## src/rtl/dclock_pkg.sv

```systemverilog
// Shared limits and time-of-day record for the dclock_rtc slice.
package dclock_pkg;
  localparam int SEC_MAX = 59;
  localparam int MIN_MAX = 59;
  localparam int HRS_MAX = 23;
  localparam int HRS_W   = 5;

  typedef struct packed {
    logic [HRS_W-1:0] hrs;
    logic [5:0]       min;
    logic [5:0]       sec;
  } time_t;
endpackage

```

## src/rtl/dclock_prescaler.sv

```systemverilog
// Divides clk down to a one-cycle sec_tick every CLK_DIV running cycles.
module dclock_prescaler #(
  parameter int CLK_DIV = 1
) (
  input  logic clk,
  input  logic rst,
  input  logic run,
  input  logic clear,
  output logic sec_tick
);
  localparam int CW = (CLK_DIV > 1) ? $clog2(CLK_DIV) : 1;
  localparam logic [CW-1:0] LAST = CW'(CLK_DIV - 1);

  logic [CW-1:0] cnt;

  // Count holds while run is low, so a paused second resumes where it stopped.
  always_ff @(posedge clk or negedge rst) begin
    if (!rst)          cnt <= '0;
    else if (clear)    cnt <= '0;
    else if (run)      cnt <= (cnt == LAST) ? '0 : cnt + CW'(1);
  end

  assign sec_tick = run && (cnt == LAST);
endmodule

```

## src/rtl/dclock_rtc.sv

```systemverilog
// hh:mm:ss real-time clock with load, 12/24h view and day pulse.
// Optional hh:mm alarm enabled by defining DCLOCK_ALARM_EN.
module dclock_rtc
  import dclock_pkg::*;
#(
  parameter int CLK_DIV = 1,
  parameter int W       = 7
) (
  input  logic         clk,
  input  logic         rst,
  input  logic         run,
  input  logic         mode_12h,
  input  logic         load,
  input  logic [W-1:0] set_hrs,
  input  logic [W-1:0] set_min,
  input  logic [W-1:0] set_sec,
  input  logic         alm_wr,
  input  logic [W-1:0] alm_hrs,
  input  logic [W-1:0] alm_min,
  input  logic         alm_on,
  input  logic         alm_ack,
  output logic [W-1:0] hrs,
  output logic [W-1:0] min,
  output logic [W-1:0] sec,
  output logic         pm,
  output logic         day_tick,
  output logic         set_err,
  output logic         alarm_hit
);
  time_t            t, nxt;
  logic             tick, load_ok, load_bad, alm_bad, wrap;
  logic [HRS_W-1:0] h_disp;

  assign load_ok  = load && (set_hrs <= W'(HRS_MAX)) && (set_min <= W'(MIN_MAX))
                         && (set_sec <= W'(SEC_MAX));
  assign load_bad = load && !load_ok;

  dclock_prescaler #(.CLK_DIV(CLK_DIV)) u_presc (
    .clk      (clk),
    .rst      (rst),
    .run      (run),
    .clear    (load_ok),
    .sec_tick (tick)
  );

  // An accepted load swallows a coincident tick.
  always_comb begin
    nxt  = t;
    wrap = 1'b0;
    if (load_ok) begin
      nxt = '{hrs: set_hrs[HRS_W-1:0], min: set_min[5:0], sec: set_sec[5:0]};
    end else if (tick) begin
      if (t.sec == 6'(SEC_MAX)) begin
        nxt.sec = '0;
        if (t.min == 6'(MIN_MAX)) begin
          nxt.min = '0;
          if (t.hrs == HRS_W'(HRS_MAX)) begin
            nxt.hrs = '0;
            wrap    = 1'b1;
          end else begin
            nxt.hrs = t.hrs + HRS_W'(1);
          end
        end else begin
          nxt.min = t.min + 6'd1;
        end
      end else begin
        nxt.sec = t.sec + 6'd1;
      end
    end
  end

  always_ff @(posedge clk or negedge rst) begin
    if (!rst) begin
      t        <= '0;
      day_tick <= 1'b0;
      set_err  <= 1'b0;
    end else begin
      t        <= nxt;
      day_tick <= wrap;
      set_err  <= load_bad || alm_bad;
    end
  end

`ifdef DCLOCK_ALARM_EN
  logic [HRS_W-1:0] alm_h;
  logic [5:0]       alm_m;
  logic             alm_ok, alm_match, hit;

  assign alm_ok    = (alm_hrs <= W'(HRS_MAX)) && (alm_min <= W'(MIN_MAX));
  assign alm_bad   = alm_wr && !alm_ok;
  assign alm_match = (load_ok || tick) && alm_on && (nxt.hrs == alm_h)
                     && (nxt.min == alm_m) && (nxt.sec == 6'd0);

  always_ff @(posedge clk or negedge rst) begin
    if (!rst) begin
      alm_h <= '0;
      alm_m <= '0;
      hit   <= 1'b0;
    end else begin
      if (alm_wr && alm_ok) begin
        alm_h <= alm_hrs[HRS_W-1:0];
        alm_m <= alm_min[5:0];
      end
      if (alm_match)                hit <= 1'b1;
      else if (alm_ack || !alm_on)  hit <= 1'b0;
    end
  end

  assign alarm_hit = hit;
`else
  logic unused_alm;
  assign unused_alm = ^{alm_wr, alm_hrs, alm_min, alm_on, alm_ack};
  assign alm_bad    = 1'b0;
  assign alarm_hit  = 1'b0;
`endif

  // Presentation only; internal hour stays 0..23.
  always_comb begin
    if (t.hrs == '0)                       h_disp = HRS_W'(12);
    else if (!mode_12h || t.hrs <= HRS_W'(12)) h_disp = t.hrs;
    else                                   h_disp = t.hrs - HRS_W'(12);
  end

  assign hrs = {{(W-HRS_W){1'b0}}, (mode_12h ? h_disp : t.hrs)};
  assign min = {{(W-6){1'b0}}, t.min};
  assign sec = {{(W-6){1'b0}}, t.sec};
  assign pm  = (t.hrs >= HRS_W'(12));
endmodule

```

## config.mk

```make
export PLATFORM = ihp-sg13g2
export DESIGN_NAME = dclock_rtc
export DESIGN_NICKNAME = d
export VERILOG_FILES = /design/src/rtl/dclock_pkg.sv /design/src/rtl/dclock_prescaler.sv /design/src/rtl/dclock_rtc.sv
export SDC_FILE = /design/constraint.sdc
export NUM_CORES = 1
export LEC_CHECK = 0
export BUFFER_PORTS_ARGS = -buffer_cell sg13g2_buf_2
export CORE_MARGIN = 35
export CORE_UTILIZATION = 48
export DETAILED_ROUTE_END_ITERATION = 16
export GPL_ROUTABILITY_DRIVEN = 0
export PLACE_DENSITY = 0.81
export SETUP_SLACK_MARGIN = 0.02
export SLEW_MARGIN = 10
export SYNTH_ARGS = -nofsm -noshare
export SYNTH_HDL_FRONTEND = slang
export SYNTH_SLANG_ARGS = --single-unit
```

## constraint.sdc

```tcl
create_clock -name clk -period 1.8 [get_ports clk]
set_clock_uncertainty 0.15 [all_clocks]
set_input_delay 0.09 -clock clk [delete_from_list [all_inputs] [get_ports clk]]
set_output_delay 0.09 -clock clk [all_outputs]
set_load 0.05 [all_outputs]
```

== Yosys cells after proc, flatten, opt, wreduce, memory -nomap -nowiden ==
Cells that the tools add are included.

* Memories: 0
* Output and inout bits: 25
* Bits in read-only memories: 0
* Bits in writable memories: 0
* Logic and storage cells: 53
* Bits in latches: 0
* Register bits after elaboration: 20
* Input port bits: 43

* Bitwise gates (word level): 1
* Add/subtract/negate cells: 5
* Equality and inequality tests: 3
* Divide/modulo/power cells: 0
* Reduce and logical (&&, ||, !) cells: 15
* Shifts and indexed selects: 0
* Multiplexer cells: 18
* Multiply operators: 0
* Magnitude comparators: 5

{| class="wikitable"
|+ Operators with widths
! kind !! count
|-
| two-way mux 17 bit || 2
|-
| two-way mux 5 bit || 5
|-
| less-or-equal comparator 7 x 6 -> 1 bit, second input constant || 2
|-
| adder 6 x 1 -> 6 bit, second input constant || 2
|-
| == test 6 bit, second input constant || 2
|-
| two-way mux 6 bit || 2
|-
| two-way mux 11 bit || 1
|-
| two-way mux 1 bit || 8
|-
| nonzero test 2 bit || 4
|-
| less-or-equal comparator 7 x 5 -> 1 bit, second input constant || 1
|-
| adder 5 x 1 -> 5 bit, second input constant || 1
|-
| == test 5 bit, second input constant || 1
|-
| >= comparator 5 x 4 -> 1 bit, second input constant || 1
|-
| less-or-equal comparator 5 x 4 -> 1 bit, second input constant || 1
|-
| logical AND 1 bit || 5
|-
| zero test 5 bit || 1
|-
| subtractor 5 x 4 -> 5 bit, second input constant || 1
|-
| AND reduction 3 bit || 1
|-
| zero test 1 bit || 2
|-
| AND reduction 2 bit || 1
|-
| adder 1 bit, second input constant || 1
|-
| logical OR 1 bit || 1
|-
| NOT 1 bit || 1
|}

== Logic depth before layout (Yosys ltp) ==
Gate-level depths: netlist of the first run.

* Word-level depth: 6
* Mapped depth: 7

== Hierarchy ==
A second synthesis of the first run with hierarchy kept.

* Cell total of the unflattened synthesis: 158
* Area total of the unflattened synthesis: 2269.7 sq um

{| class="wikitable"
|+ By module, submodules not included
! module !! area each (sq um) !! sequential area each (sq um) !! cells each !! instances
|-
| dclock_rtc || 2262.5 || 930.8 || 157 || 1
|-
| dclock_prescaler || 7.3 || 0.0 || 1 || 1
|}

== Least setup slack after synthesis of the first run ==
Ideal clock, no wire load.

* Path type: reg2reg
* Start point: reg t, in the netlist sec[0]
* End point: reg t[13] in the netlist's numbering
* Path buffers: 1
* Cell stages (with the launch flop): 7
* Data arrival time: 1036 ps
* Path slack: 497 ps
* Cell sequence: dfrbpq_1 nand3_1 or4_1 buf_4 nor4_1 xor2_1 mux2_1

* Word-level cells in the longest chain between the ends: 3

{| class="wikitable"
|+ Ends and longest elaborated chain
! element !! line !! RTL
|-
| from (decl) || dclock_rtc.sv:30 || <nowiki>time_t t, nxt;</nowiki>
|-
| from (signal assigned) || dclock_rtc.sv:78 || <nowiki>t <= nxt;</nowiki>
|-
| == test 6 bit || dclock_rtc.sv:53 || <nowiki>if (t.sec == 6'(SEC_MAX)) begin</nowiki>
|-
| nonzero test 2 bit (no line) || n/a ||
|-
| AND reduction 3 bit (no line) || n/a ||
|}

No other way between the ends.
A chain may end at the register's enable or synchronous reset.

== Final worst setup path of the first run ==
* Start point: in load
* End point: reg t, in the netlist sec[0]

* Word-level cells in the longest chain between the ends: 4
* Elaborated cells on any way between the ends: 5

{| class="wikitable"
|+ Ends and longest elaborated chain
! element !! line !! RTL
|-
| from (decl) || dclock_rtc.sv:13 || <nowiki>input logic load,</nowiki>
|-
| logical AND 1 bit (*) (2 in series) || dclock_rtc.sv:34 || <nowiki>assign load_ok = load && (set_hrs <= W'(HRS_MAX)) && (set_min <= W'(MIN_MAX))</nowiki>
|-
| logical AND 1 bit (*) || dclock_rtc.sv:35 || <nowiki>&& (set_sec <= W'(SEC_MAX));</nowiki>
|-
| two-way mux 17 bit / nonzero test 2 bit (equally long branches) || n/a ||
|}

Every way passes the cells marked *; elsewhere a longest branch is shown, timed or not.

==> impl_metrics.json, run 1 <==
{
  "outcome": "completed",
  "routed_wirelength_mm": 5.77,
  "drt-initial-drc-count": 78,
  "post-cts-setup-buffer-count": 0,
  "cts_max_level": 2,
  "antennaDiodeCount": 0,
  "drive_above_1_share": 0.246,
  "fp.dieArea_mm2": 0.0193,
  "drv_fanout": 0,
  "path_clk_slew_ps": 60,
  "port_buffers": 45,
  "cts_tree": "done",
  "drt_pass1_iterations": 4,
  "dp_hpwl_mm": 4.74,
  "whs_ps": 184,
  "drv_slew": 0,
  "yosysUniqueCellTypes": 27,
  "fin_area_mm2": 0.00296,
  "ys_seq_area_frac": 0.409,
  "routedWlPerCell_um": 27.4,
  "timing.setup.tns_ps": 0,
  "period_share": 0.877,
  "grtUsageTotal": 0.0393,
  "fin_util": 0.671,
  "wl_metal2_mm": 2.95,
  "crit_path_start_kind": "input pin",
  "die_w_um": 139,
  "ioPinCount": 68,
  "switching_power_mw": 0.651,
  "worst_pin_slew_ps": 329,
  "ys_ff_latch": 19,
  "yosys_warnings": 1,
  "die_y_um": 139,
  "cp_data_arrival_time_ps": 1480,
  "combinationalPowerShare": 0.409,
  "critPathSlowestCell": "dlygate4sd3_1",
  "placed_cell_area_mm2": 0.00258,
  "grt_first_pass_wirelength_mm": 8.55,
  "worstPathCellList": "dlygate4sd3_1 -> buf_2 -> inv_1 -> nor4_1 -> and4_1 -> buf_1 -> buf_1 -> nand2_1 -> o21ai_1",
  "wl_metal3_mm": 2.67,
  "fp.coreArea_mm2": 0.00441,
  "finalCriticalPeriod_ps": 1580,
  "via_per_inst": 5.73,
  "drv_cap": 0,
  "cts-root-buf": "buf_2",
  "worstSetupPathType": "input pin to register",
  "vdd_drop_max_mv": 5.57,
  "overflow": 0,
  "setup_violations": 0,
  "taps": 0,
  "power_mw": 1.71,
  "clock_path_buffers": 2,
  "final_net_count": 255,
  "power.share.sequential": 0.505,
  "dr_wl_metal4_um": 156,
  "cts_hold_buf": 20,
  "clkPwrFrac": 0.087,
  "switching_share": 0.381,
  "crit_top_cell": "buf_1",
  "fmax_mhz": 633,
  "initial_utilization": 0.516,
  "cts_sinks": 19,
  "mostFrequentLayoutCell": "buf_2",
  "hold_path.class": "register to register",
  "critPathRequiredTime_ps": 1700,
  "grt_pass1_vias": 1186,
  "vias": 1208,
  "p_leak_nw": 112,
  "p_per_area_mw_per_mm2": 577,
  "rsz0062_at_grt": "false",
  "antenna_found_initial": 0,
  "cpPeakStageDelay_ps": 340,
  "syn_area_mm2": 0.00228,
  "cp_max_fo": 7,
  "drc": 0,
  "avgSynthCellArea_um2": 14.9,
  "final_cell_mix": "buf_2 (50), dlygate4sd3_1 (20), o21ai_1 (19), dfrbpq_1 (19), nand2_1 (17)",
  "relSlewSlack": 0.869,
  "placementRows": 17,
  "netlist_instances": 153,
  "grt_max_degree": 9,
  "hold_violations": 0,
  "cp-end-kind": "register",
  "cts-buffers-inserted": 5,
  "cts_resized": 0,
  "ant_nets": 0,
  "area_growth_pct": 29.9,
  "clock_latency_ps": 190,
  "intPower_mw": 1.06
}
-- Yosys cell counts --
master,instances,share of area
buf_1,22,0.070
dfrbpq_1,19,0.41
o21ai_1,19,0.076
nand2_1,17,0.054
mux2_1,14,0.11
a21oi_1,5,0.020
inv_1,5,0.012
nand4_1,5,0.024
nor2_1,5,0.016
nand3_1,4,0.016
nor4_1,4,0.019
xnor2_1,4,0.025
and2_1,3,0.012
and3_1,3,0.017
nand2b_1,3,0.012
nor2b_1,3,0.012
xor2_1,3,0.019
a22oi_1,2,0.0095
buf_2,2,0.0080
nor3_1,2,0.0080
nor3_2,2,0.014
or2_1,2,0.0080
a21o_1,1,0.0056
and4_1,1,0.0064
buf_4,1,0.0064
or4_1,1,0.0064
tielo,1,0.0032
-- layer usage --
| metal | share of wire | vias up | track usage |
|---|---|---|---|
| Metal1 | - | 634 | - |
| Metal2 | 0.51 | 540 | 0.0930 |
| Metal3 | 0.46 | 34 | 0.0668 |
| Metal4 | 0.027 | 0 | 0 |
| Metal5 | 0 | - | 0 |
-- flip-flops by register name (all words and copies together), names as in the netlist --
register,cells
day_tick,1
min,6
sec,6
set_err,1
t,5
-- critical path: cells and delay by family --
kind            cells  cell delay, ps
buf+inv             5             820
compound gates      1              40
simple gates        3             540
-- power by group through the flow --
stage                     Combinational [mW]  Clock (mW)  Sequential, mW
after detailed placement               0.672           0           0.870
final                                  0.698       0.148           0.862
after floorplan                        0.536           0           0.832
after global placement                 0.654           0           0.861
after CTS                              0.702       0.149           0.860
after global routing                   0.748       0.168           0.877
-- final timing paths --
kind | from | endpoint | slack (ps) | cells after the start
setup reg to reg | sec[0] | min[5] | 310 | 5
min in group asynchronous | rst | set_err | 350 | 2
max in group asynchronous | rst | sec[4] | 870 | 3
hold reg to reg | t[14] | day_tick | 180 | 2
setup / recovery | load | sec[0] | 220 | 9
hold / removal | t[14] | day_tick | 180 | 2
-- cells by family (layout without fill, tap and decap cells) --
group | Yosys count | after routing | share of synthesized area
and+or+nand+nor | 55 | 55 | 0.225
buffers and inverters | 30 | 84 | 0.0964
AOI/OAI and AO/OA | 27 | 27 | 0.111
DFF | 19 | 19 | 0.409
muxes | 14 | 14 | 0.112
xor gates and xnor gates | 7 | 7 | 0.0446
other | 1 | 5 | 0.00319
-- layout make-up --
type                    instances  area [µm²]
fillers                       218        1450
clock inverters                 1        5.44
tie cells                       5        36.3
multi-input cells             103        1120
flip-flops and latches         19         931
inverters                       5        27.2
clock buffers                   5        45.4
repair buffers                 73         793
-- metrics by stage --
stage,setup WS (ps),cells
floorplan,497,157
global placement,375,185
detailed placement,337,185
CTS,230,211
global route,135,211
finish,221,211
No activity file was read; power rests on OpenSTA's default activity.
==> run 2: changes to the inputs <==
--- a/config.mk
+++ b/config.mk
@@ -10,6 +10,7 @@
 export CORE_UTILIZATION = 48
 export DETAILED_ROUTE_END_ITERATION = 16
 export GPL_ROUTABILITY_DRIVEN = 0
+export GPL_TIMING_DRIVEN = 0
 export PLACE_DENSITY = 0.81
 export SETUP_SLACK_MARGIN = 0.02
 export SLEW_MARGIN = 10
==> run 2 against run 1 <==
Via count up 7.4%. Combinational power increased by 9.6%. Fmax down 6.8%. First-iteration DRC count rose by 14%. Final area increased by 5.7%. Count of clock-buffer cells in the layout stayed put. Critical path type unchanged. Highest routed layer unchanged.
==> impl_metrics.json, run 2 (same netlist as run 1, synthesis figures left out) <==
{
  "clkPwrFrac": 0.084,
  "antenna_found_initial": 0,
  "drc": 0,
  "intPower_mw": 1.09,
  "worstSetupPathType": "input pin to register",
  "grtUsageTotal": 0.0431,
  "switching_share": 0.380,
  "p_per_area_mw_per_mm2": 565,
  "period_share": 0.941,
  "cpPeakStageDelay_ps": 360,
  "dp_cells": 209,
  "cts_max_level": 2,
  "crit_family": "buffers and inverters",
  "cp-end-kind": "register",
  "stdcell_count": 234,
  "post-cts-setup-buffer-count": 0,
  "clock_latency_ps": 190,
  "setup_violations": 0,
  "switching_power_mw": 0.672,
  "routedWlPerCell_um": 26.6,
  "worst_pin_slew_ps": 275,
  "fp.coreArea_mm2": 0.00441,
  "r2r_start": "sec[0]",
  "cts-root-buf": "buf_2",
  "drv_slew": 0,
  "grt_max_degree": 9,
  "drt-initial-drc-count": 89,
  "worst-r2r-cell-count": 6,
  "ant_nets": 0,
  "initial_utilization": 0.516,
  "gr-usage-metal3": 0.0747,
  "cp_max_fo": 8,
  "drv_fanout": 0,
  "via_per_inst": 5.54,
  "relSlewSlack": 0.890,
  "cts_tree": "done",
  "fp.dieArea_mm2": 0.0193,
  "critPathSlowestCell": "dlygate4sd3_1",
  "timing.setup.tns_ps": 0,
  "ioPinCount": 68,
  "rsz0062_at_grt": "false",
  "crit_path_start_kind": "input pin",
  "rr_endpoint": "t[14]",
  "outcome": "completed",
  "drt_pass1_iterations": 4,
  "grt_pass1_vias": 1373,
  "combinationalPowerShare": 0.433,
  "clock_path_buffers": 2,
  "busiest_layer": "Metal2",
  "use_metal2": 0.0989,
  "worstPathCellList": "dlygate4sd3_1 -> buf_2 -> inv_1 -> nor4_1 -> and4_1 -> buf_1 -> buf_2 -> buf_1 -> mux2_1",
  "vdd_drop_max_mv": 9.35,
  "drv_cap": 0,
  "dp_hpwl_mm": 4.97,
  "drive_above_1_share": 0.235,
  "finalCriticalPeriod_ps": 1690,
  "overflow": 0,
  "final_cell_mix": "buf_2 (52), buf_1 (29), o21ai_1 (19), dfrbpq_1 (19), dlygate4sd3_1 (19)",
  "fill_cells": 208,
  "area_growth_pct": 37.3,
  "path_clk_slew_ps": 60,
  "cts-buffers-inserted": 5,
  "cts_sinks": 19,
  "die_w_um": 139,
  "power.share.sequential": 0.483,
  "final_net_count": 278,
  "gr-usage-metal4": 0.00113,
  "vias": 1297,
  "fmax_mhz": 590,
  "r2r_slack_ps": 300,
  "mostFrequentLayoutCell": "buf_2",
  "port_buffers": 45,
  "hold_violations": 0,
  "die_y_um": 139,
  "placementRows": 17,
  "grt_first_pass_wirelength_mm": 9.37,
  "path_buf_inv": 6,
  "antennaDiodeCount": 0,
  "routed_wirelength_mm": 6.22,
  "p_leak_nw": 102,
  "cp_data_arrival_time_ps": 1620,
  "taps": 0,
  "hold_path.class": "input pin to async pin",
  "critPathRequiredTime_ps": 1720
}
[run 2: worst reg2reg max path, stage by stage, from the launching register on]
cell	delay [ps]
dfrbpq_1	240
nand3_1	230
or4_1	260
buf_4	100
nor4_1	160
xor2_1	150
mux2_1	100
[run 2: through the flow]
step | instance area (µm²) | setup WS (ps) | hold slack, ps | total power, mW | util
5_1_grt | 3130 | 45.0 | 67.2 | 1.86 | 0.709
4_1_cts | 3130 | 106 | 73.0 | 1.77 | 0.709
2_1_floorplan | 2310 | 497 | 35.6 | 1.37 | -
3_5_place_dp | 2770 | 262 | 108 | 1.60 | 0.627
3_3_place_gp | 2710 | 402 | 101 | 1.56 | 0.615
6_report | 3130 | 106 | 79.8 | 1.77 | 0.709
[run 2: worst max-delay path by stage]
stage	startpoint	end	slack, ps	cells past startpoint
2_1_floorplan	sec[0]	t[13]	500	6
3_3_place_gp	sec[0]	t[16]	400	5
3_5_place_dp	load	sec[4]	260	8
4_1_cts	load	min[1]	110	9
5_1_grt	load	t[14]	50	9
6_report	load	min[1]	110	9
[run 2: repair_timing]
| item | 4_1_cts | 5_1_grt |
|---|---|---|
| setup endpoints to repair | 0 | 0 |
| gates resized for setup | 0 | 0 |
| hold buffers | 19 | 0 |
| endpoints found under the hold margin | 18 | 0 |
[run 2: final cells by class]
class                   count  area, µm²  share of cell area
clock inverters             1       5.44             0.00174
flip-flops and latches     19        931               0.298
multi-input cells         103       1120               0.358
repair buffers             71        769               0.246
tie cells                   5       36.3              0.0116
clock buffers               5       45.4              0.0145
plain buffers              25        192              0.0615
inverters                   5       27.2             0.00871
[run 2: layer usage]
layer   share of wire  wire length (µm)  up-vias
Metal1              -                 -      683
Metal2           0.50              3110      570
Metal3           0.46              2840       44
Metal4          0.045               279        0
Metal5              0                 0        -
[run 2: power groups by stage]
stage | clock network, mW | logic (mW) | registers (mW)
3_3_place_gp | 0 | 0.709 | 0.851
3_5_place_dp | 0 | 0.740 | 0.862
4_1_cts | 0.153 | 0.766 | 0.855
5_1_grt | 0.169 | 0.819 | 0.869
6_report | 0.149 | 0.765 | 0.854
2_1_floorplan | 0 | 0.536 | 0.832
==> run 3: changes to the inputs <==
--- a/config.mk
+++ b/config.mk
@@ -6,14 +6,15 @@
 export NUM_CORES = 1
 export LEC_CHECK = 0
 export BUFFER_PORTS_ARGS = -buffer_cell sg13g2_buf_2
+export CORE_ASPECT_RATIO = 1.25
 export CORE_MARGIN = 35
-export CORE_UTILIZATION = 48
+export CORE_UTILIZATION = 43
 export DETAILED_ROUTE_END_ITERATION = 16
 export GPL_ROUTABILITY_DRIVEN = 0
 export GPL_TIMING_DRIVEN = 0
-export PLACE_DENSITY = 0.81
-export SETUP_SLACK_MARGIN = 0.02
-export SLEW_MARGIN = 10
+export PLACE_DENSITY = 0.77
+export SETUP_SLACK_MARGIN = 0.5
+export SLEW_MARGIN = 20
 export SYNTH_ARGS = -nofsm -noshare
 export SYNTH_HDL_FRONTEND = slang
 export SYNTH_SLANG_ARGS = --single-unit
==> constraint.sdc (replaced) <==
create_clock -name clk -period 1.4 [get_ports clk]
set_clock_uncertainty 0.15 [all_clocks]
set_input_delay 0.07 -clock clk [delete_from_list [all_inputs] [get_ports clk]]
set_output_delay 0.07 -clock clk [all_outputs]
set_load 0.05 [all_outputs]
==> run 3 against run 2 <==
Critical path depth down 2. Wire length up 19%. Final area up 22%. Combinational power up 84%. Cell count up 12%. Sequential power up 29%. Register-to-register slack worse by 180 ps. First-iteration DRC count up 70%. Utilization up 7.1 points. Sequential share of layout area down 4.7 points. Hold slack worse by 55 ps. Critical endpoint is now t[13]. Highest routed layer unchanged.
==> impl_metrics.json, run 3 (same netlist as run 1, synthesis figures left out) <==
{
  "outcome": "completed",
  "vias": 1507,
  "port_buffers": 45,
  "final_cell_mix": "buf_2 (40), buf_1 (38), o21ai_1 (19), dlygate4sd3_1 (19), buf_4 (16)",
  "cts-root-buf": "buf_4",
  "dp_hpwl_mm": 5.05,
  "cp-end-kind": "register",
  "grt_first_pass_wirelength_mm": 9.77,
  "antennaDiodeCount": 0,
  "drc": 0,
  "cp_max_fo": 6,
  "drt-initial-drc-count": 151,
  "setup_violations": 0,
  "hp-start": "run",
  "final_net_count": 304,
  "period_share": 0.917,
  "timing.setup.tns_ps": 0,
  "worst_pin_slew_ps": 241,
  "p_per_area_mw_per_mm2": 728,
  "routedWlPerCell_um": 28.3,
  "drive_above_1_share": 0.406,
  "crit_top_cell": "buf_4",
  "antenna_found_initial": 0,
  "crit_path_start": "sec[0]",
  "die_y_um": 151,
  "placed_cell_area_mm2": 0.00290,
  "r2r_start": "sec[0]",
  "crit_path_start_kind": "register",
  "overflow": 0,
  "stdcell_count": 261,
  "fp.dieArea_mm2": 0.0204,
  "hold_path.class": "input pin to register",
  "drv_fanout": 0,
  "grt_max_degree": 9,
  "worstSetupPathType": "register to register",
  "via_per_inst": 5.77,
  "rsz0062_at_grt": "true",
  "worstPathCellList": "nand3_1 -> buf_4 -> or4_1 -> buf_4 -> nor4_2 -> xor2_1 -> mux2_1",
  "grt_pass1_vias": 1326,
  "p_leak_nw": 110,
  "grtUsageTotal": 0.0445,
  "dp_cells": 209,
  "clock_path_buffers": 2,
  "mostFrequentLayoutCell": "buf_2",
  "path_buf_inv": 2,
  "taps": 0,
  "clock_latency_ps": 190,
  "cpPeakStageDelay_ps": 190,
  "drv_slew": 0,
  "r2r_slack_ps": 120,
  "critPathSlowestCell": "dfrbpq_2",
  "relSlewSlack": 0.904,
  "placementRows": 20,
  "ioPinCount": 68,
  "hold_violations": 0,
  "finalCriticalPeriod_ps": 1280,
  "routed_wirelength_mm": 7.40,
  "cts_tree": "done",
  "fin_util": 0.780,
  "drv_cap": 0,
  "die_w_um": 135,
  "fmax_mhz": 779,
  "drt_pass1_iterations": 4,
  "fp.coreArea_mm2": 0.00490,
  "fin_area_mm2": 0.00382,
  "crit_family": "simple AND/OR/NAND/NOR gates",
  "initial_utilization": 0.465,
  "area_growth_pct": 67.8,
  "ant_nets": 0,
  "critPathRequiredTime_ps": 1320,
  "path_clk_slew_ps": 40,
  "vdd_drop_max_mv": 7.71,
  "cts-buffers-inserted": 5,
  "cts_sinks": 19,
  "cp_data_arrival_time_ps": 1210,
  "cts_max_level": 2
}
-- run 3: changes by cell type in the layout (fill, tap and decap cells not counted), sizes merged --
| cell | change |
|---|---|
| buf | +27 |
-- run 3: path summary, 6_finish.rpt --
check,cells past startpoint,end
max,7,t[13]
min reg2reg,2,day_tick
max reg2reg,7,t[13]
max in group asynchronous,3,day_tick
min,4,sec[1]
min in group asynchronous,2,set_err
-- run 3: power breakdown --
group / switching (mW) / total [mW] / internal, mW
clock network: 0.127 / 0.269 / 0.141
logic: 0.747 / 1.41 / 0.662
registers: 0.110 / 1.10 / 0.994
total: 0.985 / 2.78 / 1.80
-- run 3: repair_timing --
item	CTS	global route
hold endpoints to repair	18	1
setup buffers	14	12
gates resized for setup	33	29
pin swaps	12	8
hold buffers	18	1
setup endpoints to repair	26	35
-- run 3: layer usage --
metal / routed length, µm / track usage
Metal5: 0 / 0
Metal4: 541 / 0.00107
Metal3: 2700 / 0.0598
Metal2: 4160 / 0.123
-- run 3: through the flow --
stage	setup slack (ps)	hold WS [ps]	total power [mW]
2_1_floorplan	160	15.6	1.79
3_3_place_gp	25.8	80.8	2.04
3_5_place_dp	9.71	89.4	2.08
4_1_cts	125	-74.6	2.58
5_1_grt	72.6	42.8	2.91
6_report	116	24.4	2.78
-- run 3: final cells by class --
class	count	area [µm²]
clock inverter	1	5.44
inverter	5	29.0
buffer	25	281
tie	5	36.3
timing repair buffer	97	1220
multi-input combinational	103	1210
sequential	19	958
fill	185	1080
clock buffer	6	79.8
-- run 3: worst reg2reg max path: stages, from the launching register on --
cell	delay, ps
dfrbpq_2	190
nand3_1	80
buf_4	100
or4_1	170
buf_4	100
nor4_2	120
xor2_1	140
mux2_1	110
